$ cat src/rtl/watch_pkg.sv
// Shared definitions for the watch display path: digit indices, seven-segment
// patterns ({g,f,e,d,c,b,a}, active-high) and a digit-select helper.
package watch_pkg;

  localparam int NUM_DIGITS = 6;

  localparam int D_S1  = 0;
  localparam int D_S10 = 1;
  localparam int D_M1  = 2;
  localparam int D_M10 = 3;
  localparam int D_H1  = 4;
  localparam int D_H10 = 5;

  typedef logic [3:0] bcd_t;
  typedef logic [6:0] seg_t;
  typedef logic [2:0] idx_t;

  localparam seg_t SEG_0    = 7'b011_1111;
  localparam seg_t SEG_1    = 7'b000_0110;
  localparam seg_t SEG_2    = 7'b101_1011;
  localparam seg_t SEG_3    = 7'b100_1111;
  localparam seg_t SEG_4    = 7'b110_0110;
  localparam seg_t SEG_5    = 7'b110_1101;
  localparam seg_t SEG_6    = 7'b111_1101;
  localparam seg_t SEG_7    = 7'b000_0111;
  localparam seg_t SEG_8    = 7'b111_1111;
  localparam seg_t SEG_9    = 7'b110_1111;
  localparam seg_t SEG_DASH = 7'b100_0000;
  localparam seg_t SEG_OFF  = 7'b000_0000;

  // Pick BCD digit i out of the packed {h10,h1,m10,m1,s10,s1} word.
  function automatic bcd_t digit_at(input logic [4*NUM_DIGITS-1:0] d, input idx_t i);
    return d[4*i +: 4];
  endfunction

endpackage

$ cat src/rtl/bcd7seg.sv
// Combinational BCD to active-high seven-segment decoder; non-BCD codes show a dash.
module bcd7seg
  import watch_pkg::*;
(
  input  bcd_t bcd,
  output seg_t seg
);

  always_comb begin
    // NOTE: every path assigns seg (default arm included), so no latch is inferred.
    unique case (bcd)
      4'd0:    seg = SEG_0;
      4'd1:    seg = SEG_1;
      4'd2:    seg = SEG_2;
      4'd3:    seg = SEG_3;
      4'd4:    seg = SEG_4;
      4'd5:    seg = SEG_5;
      4'd6:    seg = SEG_6;
      4'd7:    seg = SEG_7;
      4'd8:    seg = SEG_8;
      4'd9:    seg = SEG_9;
      default: seg = SEG_DASH;
    endcase
  end

endmodule

$ cat src/rtl/seg_scan_driver.sv
// Six-digit multiplexed seven-segment scanner with per-slot anode dead-time.
// Optional digit blinking is built when SEG_SCAN_BLINK_EN is defined.
module seg_scan_driver
  import watch_pkg::*;
#(
  parameter int CLK_HZ     = 50_000_000,
  parameter int SCAN_HZ    = 6_000,
  parameter int DEAD_CYC   = 2,
`ifdef SEG_SCAN_BLINK_EN
  parameter int BLINK_DIV  = 500,
`endif
  parameter int SEG_ACT_LO = 1
) (
  input  logic                    clk,
  input  logic                    rst,
  input  logic [4*NUM_DIGITS-1:0] digits,
  input  logic [NUM_DIGITS-1:0]   dp_mask,
  input  logic                    blank_lz,
`ifdef SEG_SCAN_BLINK_EN
  input  logic [NUM_DIGITS-1:0]   blink_mask,
`endif
  output logic [6:0]              seg,
  output logic                    dp,
  output logic [NUM_DIGITS-1:0]   an,
  output logic                    frame_start
);

  localparam int DIV = CLK_HZ / SCAN_HZ;
  localparam int PW  = (DIV > 1) ? $clog2(DIV) : 1;
  localparam logic [PW-1:0] PRESC_MAX = PW'(DIV - 1);
  localparam logic [PW-1:0] DEAD_END  = PW'(DEAD_CYC);
  localparam logic POL = (SEG_ACT_LO != 0);

  logic [PW-1:0]             presc;
  idx_t                      idx;
  logic [4*NUM_DIGITS-1:0]   snap;
  logic                      fresh;    // first slot after reset still needs its snapshot
  logic                      slot_end;
  logic                      capture;

  assign slot_end = (presc == PRESC_MAX);
  assign capture  = fresh || (slot_end && (idx == idx_t'(D_H10)));

  // NOTE: sequential state uses non-blocking assignments so every register samples pre-edge values.
  always_ff @(posedge clk or negedge rst) begin
    if (!rst) begin
      presc <= '0;
      idx   <= '0;
      snap  <= '0;
      fresh <= 1'b1;
    end else begin
      fresh <= 1'b0;
      presc <= slot_end ? '0 : presc + 1'b1;
      if (slot_end)
        idx <= (idx == idx_t'(D_H10)) ? '0 : idx + 1'b1;
      if (capture)
        snap <= digits;
    end
  end

  logic blink_hide;

`ifdef SEG_SCAN_BLINK_EN
  localparam int BW = (BLINK_DIV > 1) ? $clog2(BLINK_DIV) : 1;
  localparam logic [BW-1:0] BLINK_MAX = BW'(BLINK_DIV - 1);

  logic [BW-1:0]         blink_cnt;
  logic                  blink_on;
  logic [NUM_DIGITS-1:0] blink_snap;

  // Phase flips every BLINK_DIV slot ends; the mask is frozen with the digit snapshot.
  always_ff @(posedge clk or negedge rst) begin
    if (!rst) begin
      blink_cnt  <= '0;
      blink_on   <= 1'b1;
      blink_snap <= '0;
    end else begin
      if (slot_end) begin
        if (blink_cnt == BLINK_MAX) begin
          blink_cnt <= '0;
          blink_on  <= ~blink_on;
        end else begin
          blink_cnt <= blink_cnt + 1'b1;
        end
      end
      if (capture)
        blink_snap <= blink_mask;
    end
  end

  assign blink_hide = !blink_on && blink_snap[idx];
`else
  assign blink_hide = 1'b0;
`endif

  bcd_t cur_bcd;
  seg_t dec_seg;

  assign cur_bcd = digit_at(snap, idx);

  bcd7seg u_bcd7seg (
    .bcd (cur_bcd),
    .seg (dec_seg)
  );

  seg_t                  seg_n;
  logic                  dp_n;
  logic [NUM_DIGITS-1:0] an_n;

  // Active-high view of the next outputs; polarity is applied at the output register.
  always_comb begin
    seg_n = SEG_OFF;
    dp_n  = 1'b0;
    an_n  = '0;
    if (presc >= DEAD_END) begin
      an_n  = NUM_DIGITS'(1) << idx;
      seg_n = dec_seg;
      dp_n  = dp_mask[idx];
      if ((idx == idx_t'(D_H10)) && blank_lz && (cur_bcd == 4'd0))
        seg_n = SEG_OFF;
      if (blink_hide) begin
        seg_n = SEG_OFF;
        dp_n  = 1'b0;
      end
    end
  end

  always_ff @(posedge clk or negedge rst) begin
    if (!rst) begin
      seg         <= {7{POL}};
      dp          <= POL;
      an          <= {NUM_DIGITS{POL}};
      frame_start <= 1'b0;
    end else begin
      seg         <= seg_n ^ {7{POL}};
      dp          <= dp_n ^ POL;
      an          <= an_n ^ {NUM_DIGITS{POL}};
      frame_start <= capture;
    end
  end

endmodule

$ cat config.mk
export PLATFORM = asap7
export DESIGN_NAME = seg_scan_driver
export DESIGN_NICKNAME = d
export VERILOG_FILES = /design/src/rtl/watch_pkg.sv /design/src/rtl/bcd7seg.sv /design/src/rtl/seg_scan_driver.sv
export SDC_FILE = /design/constraint.sdc
export NUM_CORES = 1
export LEC_CHECK = 0
export BUFFER_PORTS_ARGS = -buffer_cell BUFx2_ASAP7_75t_R
export CELL_PAD_IN_SITES_DETAIL_PLACEMENT = 0
export CELL_PAD_IN_SITES_GLOBAL_PLACEMENT = 2
export CORE_MARGIN = 1.5
export CORE_UTILIZATION = 42
export CORNER = TC
export DETAILED_ROUTE_END_ITERATION = 8
export PLACE_DENSITY_LB_ADDON = 0.1
export SYNTH_ARGS = -nofsm -noshare
export SYNTH_HDL_FRONTEND = slang
export SYNTH_SLANG_ARGS = --single-unit
$ cat constraint.sdc
# times in ps, capacitances in fF
create_clock -name clk -period 710 [get_ports clk]
set_clock_uncertainty 10 [all_clocks]
set_input_delay 177.5 -clock clk [delete_from_list [all_inputs] [get_ports clk]]
set_output_delay 177.5 -clock clk [all_outputs]
set_load 1 [all_outputs]
# After elaboration in Yosys (flattened, before gate mapping)
# Memories as Yosys holds them, arrays and structs flattened.
# Cells that the tools add are included.
# classes
add_sub_neg,2
order_cmp,2
n_eq_ne,2
shift,2
n_mux,8
n_bitwise,3
n_reduce_logical,5
# ops
op,count
$shiftx A24 B6 Y4,1
$add A14 B1 Y14 const B,1
$eq A14 B14 Y1 const B,1
$ge A14 B2 Y1 const B,1
$mux W14,1
$mux W7,2
$not A7 Y7,1
$mux W6,1
$not A6 Y6,1
$shl A1 B3 Y6 const A,1
$logic_not A4 Y1,1
$lt A3 B4 Y1 const B,1
$add A3 B1 Y3 const B,1
$bmux W1 S3,1
$eq A3 B3 Y1 const B,1
$logic_and A1 B1 Y1,3
$mux W3,1
$mux W1,2
$logic_or A1 B1 Y1,1
$not A1 Y1,1
# word_totals
reg_bits,57
romBits,112
inputBits,33
out_inout_bits,15
elab_cells,33
memories,1
# memory_table
memory,words,word_bits,rd,rd_clocked_by_memory_dff,wr,line,text
(no name shown),16,7,1,0,0,bcd7seg.sv:11,unique case (bcd)

# Longest topological paths before layout
# Gate-level depths: netlist of run 1.
# depth
ltp_word,6
depth_mapped,7

# Cells and area by module
# Synthesis of run 1 repeated with hierarchy kept, for this count alone.
# unflattened
hier_cells,284
area_unflattened_um2,42.224
# modules_own_cells
mod,instances,cells_per_inst,area_each_um2
seg_scan_driver,1,260,39.803
bcd7seg,1,24,2.420

# Least setup slack after synthesis of run 1
# No wires, ideal clock.
# synth_path
path_type,reg2reg
startpoint,register presc[0]
endpoint,register presc[13]
setup_ps,18.7
t_arrival_ps,331.5
t_required_ps,681.3
path_slack_ps,349.8
path_stages_with_launch,7
n_path_buf,0
path_cell_list,DFFASRHQNx1 -> OR5x1 -> OR4x1 -> OR4x1 -> OR3x1 -> XOR2x2 -> AND2x4
# synth_between
elab_chain_len,2
# synth_rtl
element,line,text
start: declaration,seg_scan_driver.sv:34,logic [PW-1:0] presc;
start signal: assignment,seg_scan_driver.sv:53,presc <= slot_end ? '0 : presc + 1'b1;
$add A14 B1 Y14 or $eq A14 B14 Y1 (tied branches),"seg_scan_driver.sv:53, seg_scan_driver.sv:41",
$mux W14 (*),seg_scan_driver.sv:53,
# Mark *: on every way between the ends. The rest lies on a longest branch, timed or not.
# A chain may end at the register's enable or synchronous reset.

# Worst setup path after layout of run 1
# layout_path
startpoint,register idx[1]
endpoint,register seg[3]
# layout_between
elab_chain_len,6
# layout_rtl
element,line,text
start: declaration,seg_scan_driver.sv:35,idx_t idx;
start signal: assignment,seg_scan_driver.sv:55,idx <= (idx == idx_t'(D_H10)) ? '0 : idx + 1'b1;
branches (longest 3 deep; another with $mem_v2 Z16 W7),n/a,
$mux W7 (*),seg_scan_driver.sv:119,if ((idx == idx_t'(D_H10)) && blank_lz && (cur_bcd == 4'd0))
$mux W7 (*),seg_scan_driver.sv:115,if (presc >= DEAD_END) begin
$not A7 Y7 (no line) (*),n/a,
end signal: assignment,seg_scan_driver.sv:130,seg <= {7{POL}};
end signal: assignment,seg_scan_driver.sv:135,seg <= seg_n ^ {7{POL}};
end: declaration,seg_scan_driver.sv:22,"output logic [6:0] seg,"
# Every way passes the cells marked *.

==> results of run 1 <==
Yosys cell counts (all sizes together) (5+ instances only):
library cell	n	area share
INV	22	0.023
NOR2	29	0.060
XOR2	7	0.027
AO211	5	0.028
OAI21	8	0.022
DFFASRHQN	57	0.51
BUF	11	0.020
OR4	8	0.019
OA211	6	0.017
OR2	5	0.010
AND2	18	0.039
OR3	16	0.033
NAND2	13	0.027
AND3	8	0.017
AO21	39	0.081
registers in the layout, summed over array words and instances (netlist names):
signal and cells:
seg 7, dp 1, fresh 1, presc 14, snap 24, an 6
idx 3, frame_start 1
tightest hold or removal path, cell delays in order (launching register included):
cell and delay, ps:
DFFASRHQNx1 60, NOR2x1 14, AO21x1 19
cell type report:
class                      count  area [sq um]
clock buffer                  13          1.31
clock inverter                 3         0.248
fill                         539          46.1
inverter                      22         0.962
multi-input combinational    183          18.6
sequential                    57          21.6
tap                           72          2.10
tie                           58          2.54
timing repair buffer          49          3.60
logic make-up (layout without fill, tap and decap cells):
kind of cell | after synthesis | in the layout
flops | 57 | 57
other cells | 2 | 58
compound gates | 67 | 67
buf+inv | 33 | 87
simple gates | 107 | 107
xor+xnor | 9 | 9
report_power, final:
group	switching, mW	leakage (nW)	internal [mW]	total [mW]
Clock	0.0360	1.82	0.0323	0.0683
Combinational	0.0148	21.8	0.0149	0.0297
Sequential	0.00342	9.70	0.0756	0.0790
Total	0.0542	33.3	0.123	0.177
stage by stage:
stage / instance area (sq um) / cells
final: 51.0 / 457
after detailed placement: 49.4 / 441
after global routing: 51.0 / 457
after CTS: 51.0 / 457
after floorplan: 44.6 / 331
after global placement: 49.4 / 441
per-layer routing:
metal,global-route usage,vias to the layer above
M2,0.134,1526
M1,-,1094
M5,0.0184,0
M6,0,0
M4,0.0288,29
M7,0,-
M3,0.103,109
worst paths after layout:
path	endpoint	slack, ps	depth (start not counted)
worst max-delay path	seg[3]	262	6
worst min-delay path	snap[0]	65	2
worst max register to register	seg[3]	262	6
worst min register to register	snap[0]	65	2
max in group asynchronous	fresh	429	2
min in group asynchronous	snap[9]	121	1
==> impl_metrics.json, run 1 <==
{
  "cts.sinks": 57,
  "yosysUniqueCellTypes": 30,
  "path_clk_slew_ps": 30,
  "max_freq_mhz": 2230,
  "drive_gt1_frac": 0.291,
  "relSlewSlack": 0.451,
  "power_density_nw_per_um2": 3470,
  "globalplace.congestion": 0.511,
  "hold_ws_ps": 64.6,
  "area_delta_synth_final_pct": 21.0,
  "crit-reg2reg-launch": "idx[1]",
  "synth-main-ff-cell": "DFFASRHQNx1",
  "crit_family": "simple AND/OR/NAND/NOR gates",
  "wl_m2_microns": 319,
  "ant_nets": 0,
  "cts-root-buf": "BUFx2",
  "peakVddDrop_mv": 1.05,
  "nets": 413,
  "dp_hpwl_microns": 570,
  "postLayoutSetupSlackWorst_ps": 262,
  "rsz0062_at_grt": "false",
  "min_from": "snap[0]",
  "num_rows": 36,
  "p_leak_nw": 33.3,
  "ioPinCount": 48,
  "netlist_instances": 275,
  "die_y_microns": 13.0,
  "cts_resized": 0,
  "drcViolationCount": 0,
  "critPathKind": "flip-flop to flip-flop",
  "place_ws_ps": 269,
  "port_buffers": 47,
  "finalSetupTns_ps": 0,
  "die-area_sq_um": 169,
  "avgSynthCellArea_sq_um": 0.153,
  "yosys.area_share.xor_xnor": 0.0343,
  "top_layer": "M5",
  "end_kind": "flip-flop",
  "worstMarginPinSlew_ps": 176,
  "mostFrequentLayoutCells": "57 x DFFASRHQNx1, 57 x TIEHIx1, 57 x BUFx2",
  "synth_compound_area_frac": 0.174,
  "clk_latency_ps": 62,
  "vias": 2758,
  "worstPathCellList": "INVx1, OR4x1, NAND2x1, NOR2x1, OA211x2, OR5x1",
  "final_util": 0.525,
  "totalWireLength_microns": 764,
  "setup_viol": 0,
  "cts_tree": "built",
  "crit_start": "idx[1]",
  "postSynth.asyncResetShare": 1.00,
  "yosys.area_share.simple": 0.233,
  "synth_comb_area_leader": "simple AND/OR/NAND/NOR gates",
  "htreeDepth": 3,
  "grt_first_pass_wirelength_mm": 1.25,
  "initial_core_util": 0.434,
  "num_antenna_cells": 0,
  "netlist_area_sq_um": 42.1,
  "synth-seq-area-share": 0.513,
  "min_period_over_period": 0.631,
  "period_needed_ps": 448,
  "yosysWarnings": 1,
  "dieWidth_microns": 13.0,
  "hp-class": "flip-flop to flip-flop",
  "drt_pass1_iterations": 3,
  "total_power_mw": 0.177,
  "maxSlewViolCount": 0,
  "grt_overflow": 0,
  "numCtsBuffers": 9,
  "crit_buf_inv": 1,
  "critical_path_required_ps": 755,
  "avgViaCountPerCell": 6.04,
  "grt_max_degree": 50,
  "path_max_fanout": 23,
  "grt_use_total": 0.0574,
  "routedWlPerCell_microns": 1.67,
  "design.core.area_sq_um": 97.1,
  "maxCapViolCount": 0,
  "cts_setup_buffers": 0,
  "cts_hold_buf": 0,
  "start_kind": "flip-flop",
  "slowest_delay_ps": 136,
  "synth_seq_cells": 57,
  "drt_iter0_drc": 65,
  "cp_slowest_cell": "DFFASRHQNx1",
  "grt_pass1_vias": 2637,
  "outcome": "complete, no violations",
  "synthAdderAreaFrac": 0,
  "routed-wl-m3_microns": 354,
  "worstPathArrival_ps": 493,
  "final_hold_viol_count": 0,
  "ctsLongestPathBuffers": 2,
  "m4WireLength_microns": 64
}
No activity file was read; power rests on OpenSTA's default activity.
==> run 2: changes to the inputs <==
- ABC_AREA: not set -> 1
- CORE_UTILIZATION: 42 -> 35
- clock period: 710 -> 381 ps (I/O delays scaled with it)
==> impl_metrics.json, run 2 <==
{
  "globalplace.congestion": 0.514,
  "m4_usage": 0.0182,
  "rrSetupSlack_ps": 59,
  "cp_slowest_cell": "DFFASRHQNx1",
  "worstPathCellList": "BUFx3, NOR2x1, OAI21x1, NAND2x1, AOI21x1, NAND2x2, NOR2x2, AOI21x1, NAND2x1",
  "synth.most_common_cell": "INVx1",
  "drt_pass1_iterations": 2,
  "num_antenna_cells": 0,
  "dieWidth_microns": 14.8,
  "design_area_sq_um": 58.1,
  "synth_common_cells": "75 x INVx1, 57 x DFFASRHQNx1, 50 x NAND2x1",
  "outcome": "complete, no violations",
  "num_rows": 43,
  "crit_buf_inv": 1,
  "place_ws_ps": 58.0,
  "placed_cell_area_sq_um": 56.3,
  "cts.sinks": 57,
  "final_common_cell": "INVx1",
  "end_kind": "flip-flop",
  "postLayoutSetupSlackWorst_ps": 58.8,
  "p_leak_nw": 40.0,
  "final_hold_viol_count": 0,
  "combPwrFrac": 0.178,
  "synth-seq-area-share": 0.446,
  "yosysUniqueCellTypes": 29,
  "p_int_mw": 0.249,
  "path_depth": 9,
  "finalSetupTns_ps": 0,
  "p_sw_frac": 0.312,
  "vias": 3019,
  "totalWireLength_microns": 864,
  "path_max_fanout": 9,
  "maxCapViolCount": 0,
  "yosysWarnings": 1,
  "cts-root-buf": "BUFx4",
  "peakVddDrop_mv": 1.98,
  "crit_family": "simple AND/OR/NAND/NOR gates",
  "mostFrequentLayoutCells": "75 x INVx1, 57 x DFFASRHQNx1, 57 x TIEHIx1",
  "largest_reg_flops": 24,
  "synth_seq_cells": 57,
  "drt_iter0_drc": 41,
  "relSlewSlack": 0.479,
  "avgSynthCellArea_sq_um": 0.134,
  "dp_hpwl_microns": 660,
  "clk_latency_ps": 62,
  "ioPinCount": 48,
  "period_needed_ps": 322,
  "placedCellCount": 549,
  "final_util": 0.427,
  "critical_path_required_ps": 412,
  "critPathKind": "flip-flop to flip-flop",
  "drive_gt1_frac": 0.238,
  "use_m3": 0.0867,
  "reg2reg_depth": 9,
  "grt_max_degree": 32,
  "synth_top_cell_by_area": "DFFASRHQNx1",
  "postSynth.asyncResetShare": 1.00,
  "start_kind": "flip-flop",
  "reg_top3": "snap: 24 flops, presc: 14 flops, seg: 7 flops",
  "htreeDepth": 3,
  "min_path_cells": 3,
  "min_period_over_period": 0.846,
  "ctsLongestPathBuffers": 2,
  "numCtsBuffers": 9,
  "routedWlPerCell_microns": 1.53,
  "grt_overflow": 0,
  "worstMarginPinSlew_ps": 167,
  "pwr-share-seq": 0.414,
  "grt_first_pass_wirelength_mm": 1.44,
  "drcViolationCount": 0,
  "yosys-top-cells-area": "DFFASRHQNx1 45%, NAND2x1 9.0%, NOR2x1 8.1%",
  "hp-class": "input pin to flip-flop",
  "design.core.area_sq_um": 136,
  "fillers": 760,
  "area_delta_synth_final_pct": 19.9,
  "grt.busiest_layer": "M2",
  "worstPathArrival_ps": 354,
  "rsz0062_at_grt": "false",
  "die_y_microns": 14.8,
  "cts_setup_buffers": 0,
  "power_density_nw_per_um2": 6240,
  "top_register": "snap",
  "stdcell_count": 565,
  "synth-main-ff-cell": "DFFASRHQNx1",
  "avgViaCountPerCell": 5.34,
  "initial_core_util": 0.356,
  "cts_tree": "built",
  "slowest_delay_ps": 78,
  "p_clk_frac": 0.408,
  "ant_nets": 0,
  "port_buffers": 47,
  "die-area_sq_um": 218,
  "synth_top_area_share": 0.446,
  "cts_resized": 0,
  "maxSlewViolCount": 0,
  "cts_hold_buf": 0,
  "grt_use_total": 0.0537,
  "path_clk_slew_ps": 22,
  "max_freq_mhz": 3100,
  "setup_viol": 0,
  "p_switching_mw": 0.113,
  "netlist_area_sq_um": 48.4,
  "nets": 507,
  "m2_usage": 0.137,
  "netlist_instances": 362,
  "grt_pass1_vias": 2886
}
==> run 2: changes by cell type in the layout (fill, tap and decap cells not counted), moves of 13 or more <==
| cell | delta |
|---|---|
| INVx1 | +53 |
| AO21x1 | -33 |
| NAND2x1 | +37 |
| OAI21x1 | +22 |
| AOI21x1 | +17 |
| OR3x1 | -13 |
| NOR2x1 | +16 |
==> run 2: power by group through the flow <==
stage / logic, mW / clock network, mW / registers (mW)
floorplan: 0.0476 / 0 / 0.153
global placement: 0.0653 / 0 / 0.154
detailed placement: 0.0654 / 0 / 0.154
CTS: 0.0656 / 0.151 / 0.150
global route: 0.0698 / 0.158 / 0.150
finish: 0.0647 / 0.148 / 0.150
==> run 2: path summary, 6_finish.rpt <==
path	startpoint	to
worst max-delay path	idx[0]	seg[0]
worst min register to register	snap[19]	snap[19]
worst min-delay path	digits[23]	snap[23]
min in group asynchronous	rst	snap[15]
max in group asynchronous	rst	presc[1]
worst max register to register	idx[0]	seg[0]
==> run 2: layer usage <==
layer  up-vias  share of wire  routed length, microns
M1        1260              -                       -
M2        1630           0.49                     422
M3         102           0.41                     357
M4          27          0.061                      53
M5           0          0.036                      31
M6           0              0                       0
M7           -              0                       0
==> run 2: stage by stage <==
step	total power, mW	hold slack [ps]
floorplan	0.201	58.6
global placement	0.219	62.9
detailed placement	0.219	62.3
CTS	0.367	35.4
global route	0.378	32.9
finish	0.363	38.2
==> run 2: worst register-to-register path, delay by kind of cell, from the launching register on <==
family | cells | stage delay, ps
compound gates | 3 | 73
simple gates | 5 | 99
buf+inv | 1 | 41
flops | 1 | 78
==> run 2: area by class of cell <==
class | instances | area (sq um) | area share
Clock buffer | 13 | 1.57 | 0.0271
Timing Repair Buffer | 57 | 4.42 | 0.0760
Tap cell | 86 | 2.51 | 0.0432
Clock inverter | 3 | 0.248 | 0.00427
Multi-Input combinational cell | 214 | 21.8 | 0.375
Inverter | 77 | 3.43 | 0.0590
Tie cell | 58 | 2.54 | 0.0437
Sequential cell | 57 | 21.6 | 0.372
==> run 2: kinds of logic (layout without fill, tap and decap cells) <==
group,Yosys count,count (layout),synth area share
AO/OA/AOI/OAI,63,63,0.150
XOR/XNOR,10,10,0.0331
buffers and inverters,89,150,0.103
flip-flops,57,57,0.446
other,2,58,0.00181
AND/OR/NAND/NOR,141,141,0.267
==> run 3: changes to the inputs <==
- ABC_AREA: 1 -> 0
- clock period: 381 -> 260 ps (I/O delays scaled with it)
==> impl_metrics.json, run 3 (synthesis results as in run 1) <==
{
  "drt_iter0_drc": 39,
  "nets": 500,
  "globalplace.congestion": 0.532,
  "postLayoutSetupSlackWorst_ps": -48.6,
  "min_period_over_period": 1.19,
  "worstPathCellList": "BUFx6f, NAND2x2, OR3x1, OA211x2, BUFx6f, NAND2x2, AO211x2, AO211x2",
  "num_antenna_cells": 0,
  "reg_top3": "snap: 24 flops, presc: 14 flops, seg: 7 flops",
  "period_needed_ps": 309,
  "setup_viol": 39,
  "min_from": "digits[20]",
  "area_delta_synth_final_pct": 51.1,
  "end_kind": "flip-flop",
  "max_freq_mhz": 3240,
  "port_buffers": 47,
  "drive_gt1_frac": 0.497,
  "maxSlewViolCount": 0,
  "clk_latency_ps": 62,
  "initial_core_util": 0.358,
  "ant_nets": 0,
  "stdcell_count": 551,
  "routedWlPerCell_microns": 1.66,
  "die-area_sq_um": 195,
  "fillers": 669,
  "mostFrequentLayoutCells": "69 x BUFx3, 57 x DFFASRHQNx1, 57 x TIEHIx1",
  "worstMarginPinSlew_ps": 72.3,
  "wl_m2_microns": 390,
  "m4WireLength_microns": 58,
  "cts.sinks": 57,
  "grt_pass1_vias": 3049,
  "path_max_fanout": 5,
  "design.core.area_sq_um": 118,
  "maxCapViolCount": 0,
  "p_leak_nw": 55.4,
  "total_power_mw": 0.552,
  "avgViaCountPerCell": 5.74,
  "crit_start": "idx[1]",
  "start_kind": "flip-flop",
  "totalWireLength_microns": 913,
  "finalSetupTns_ps": -1109,
  "crit-reg2reg-launch": "idx[1]",
  "drt_pass1_iterations": 2,
  "violations": "setup timing",
  "final_util": 0.540,
  "ioPinCount": 48,
  "critical_path_required_ps": 293,
  "hp-class": "input pin to flip-flop",
  "rrSetupSlack_ps": -49,
  "final_hold_viol_count": 0,
  "critPathKind": "flip-flop to flip-flop",
  "top_layer": "M5",
  "cp_slowest_cell": "DFFASRHQNx1",
  "slowest_delay_ps": 76,
  "cts-root-buf": "BUFx4",
  "ctsLongestPathBuffers": 2,
  "cts_tree": "built",
  "dp_hpwl_microns": 660,
  "numCtsBuffers": 9,
  "vias": 3160,
  "die_y_microns": 14.0,
  "relSlewSlack": 0.774,
  "peakVddDrop_mv": 3.09,
  "grt_first_pass_wirelength_mm": 1.49,
  "placedCellCount": 509,
  "largest_reg_flops": 24,
  "top_register": "snap",
  "grt_use_total": 0.0595,
  "grt_max_degree": 37,
  "dieWidth_microns": 14.0,
  "grt_overflow": 0,
  "worstPathArrival_ps": 341,
  "path_clk_slew_ps": 20,
  "drcViolationCount": 0,
  "final_common_cell": "BUFx3",
  "htreeDepth": 3,
  "power_density_nw_per_um2": 8670,
  "routed-wl-m3_microns": 434,
  "rsz0062_at_grt": "true",
  "num_rows": 40,
  "outcome": "finished, violations left"
}
==> run 3: what timing repair did <==
item / 4_1_cts / 5_1_grt
pin swaps: 29 / 9
endpoints found under the hold margin: 2 / 1
resized for setup: 31 / 9
setup buffers: 14 / 5
gates cloned: 8 / 0
hold buffers: 2 / 1
setup endpoints to repair: 43 / 46
==> run 3: cell type report <==
type / instances / area [sq um] / share of cell area
inverter: 22 / 0.991 / 0.0156
sequential: 57 / 21.6 / 0.340
clock buffer: 14 / 1.75 / 0.0275
timing repair buffer: 136 / 13.3 / 0.209
multi-input combinational: 183 / 21.0 / 0.330
tie: 58 / 2.54 / 0.0399
clock inverter: 1 / 0.0729 / 0.00115
tap: 80 / 2.33 / 0.0367
==> run 3: power breakdown <==
part | internal [mW] | switching [mW]
sequential | 0.207 | 0.0107
combinational | 0.0653 | 0.0514
clock | 0.125 | 0.0923
total | 0.397 | 0.155
==> run 3: worst max-delay path: cells and delay by family, from the launching register on <==
family | cells | cell delay, ps
AOI/OAI and AO/OA | 3 | 96
buffers and inverters | 2 | 52
DFF | 1 | 76
and+or+nand+nor | 3 | 56
==> run 3: stage by stage <==
step           hold WS, ps  setup slack [ps]  area (sq um)
2_1_floorplan         28.3             -88.5          45.6
3_3_place_gp          51.8             -46.9          56.3
3_5_place_dp          52.0             -49.6          56.3
4_1_cts               1.51             -50.3          62.8
5_1_grt               7.49             -54.2          63.6
6_report              11.5             -48.6          63.6
==> run 3: worst paths after layout <==
check                                 to  depth (start not counted)
max in group asynchronous          fresh                          4
worst max-delay path              seg[0]                          8
worst min register to register   snap[4]                          2
min in group asynchronous          an[4]                          3
worst min-delay path            snap[20]                          2
worst max register to register    seg[0]                          8
==> run 3: per-layer routing <==
metal	GRT usage	vias to the layer above
M1	-	1267
M2	0.134	1725
M3	0.115	140
M4	0.0180	28
M5	0.0243	0
M6	0	0
M7	0	-
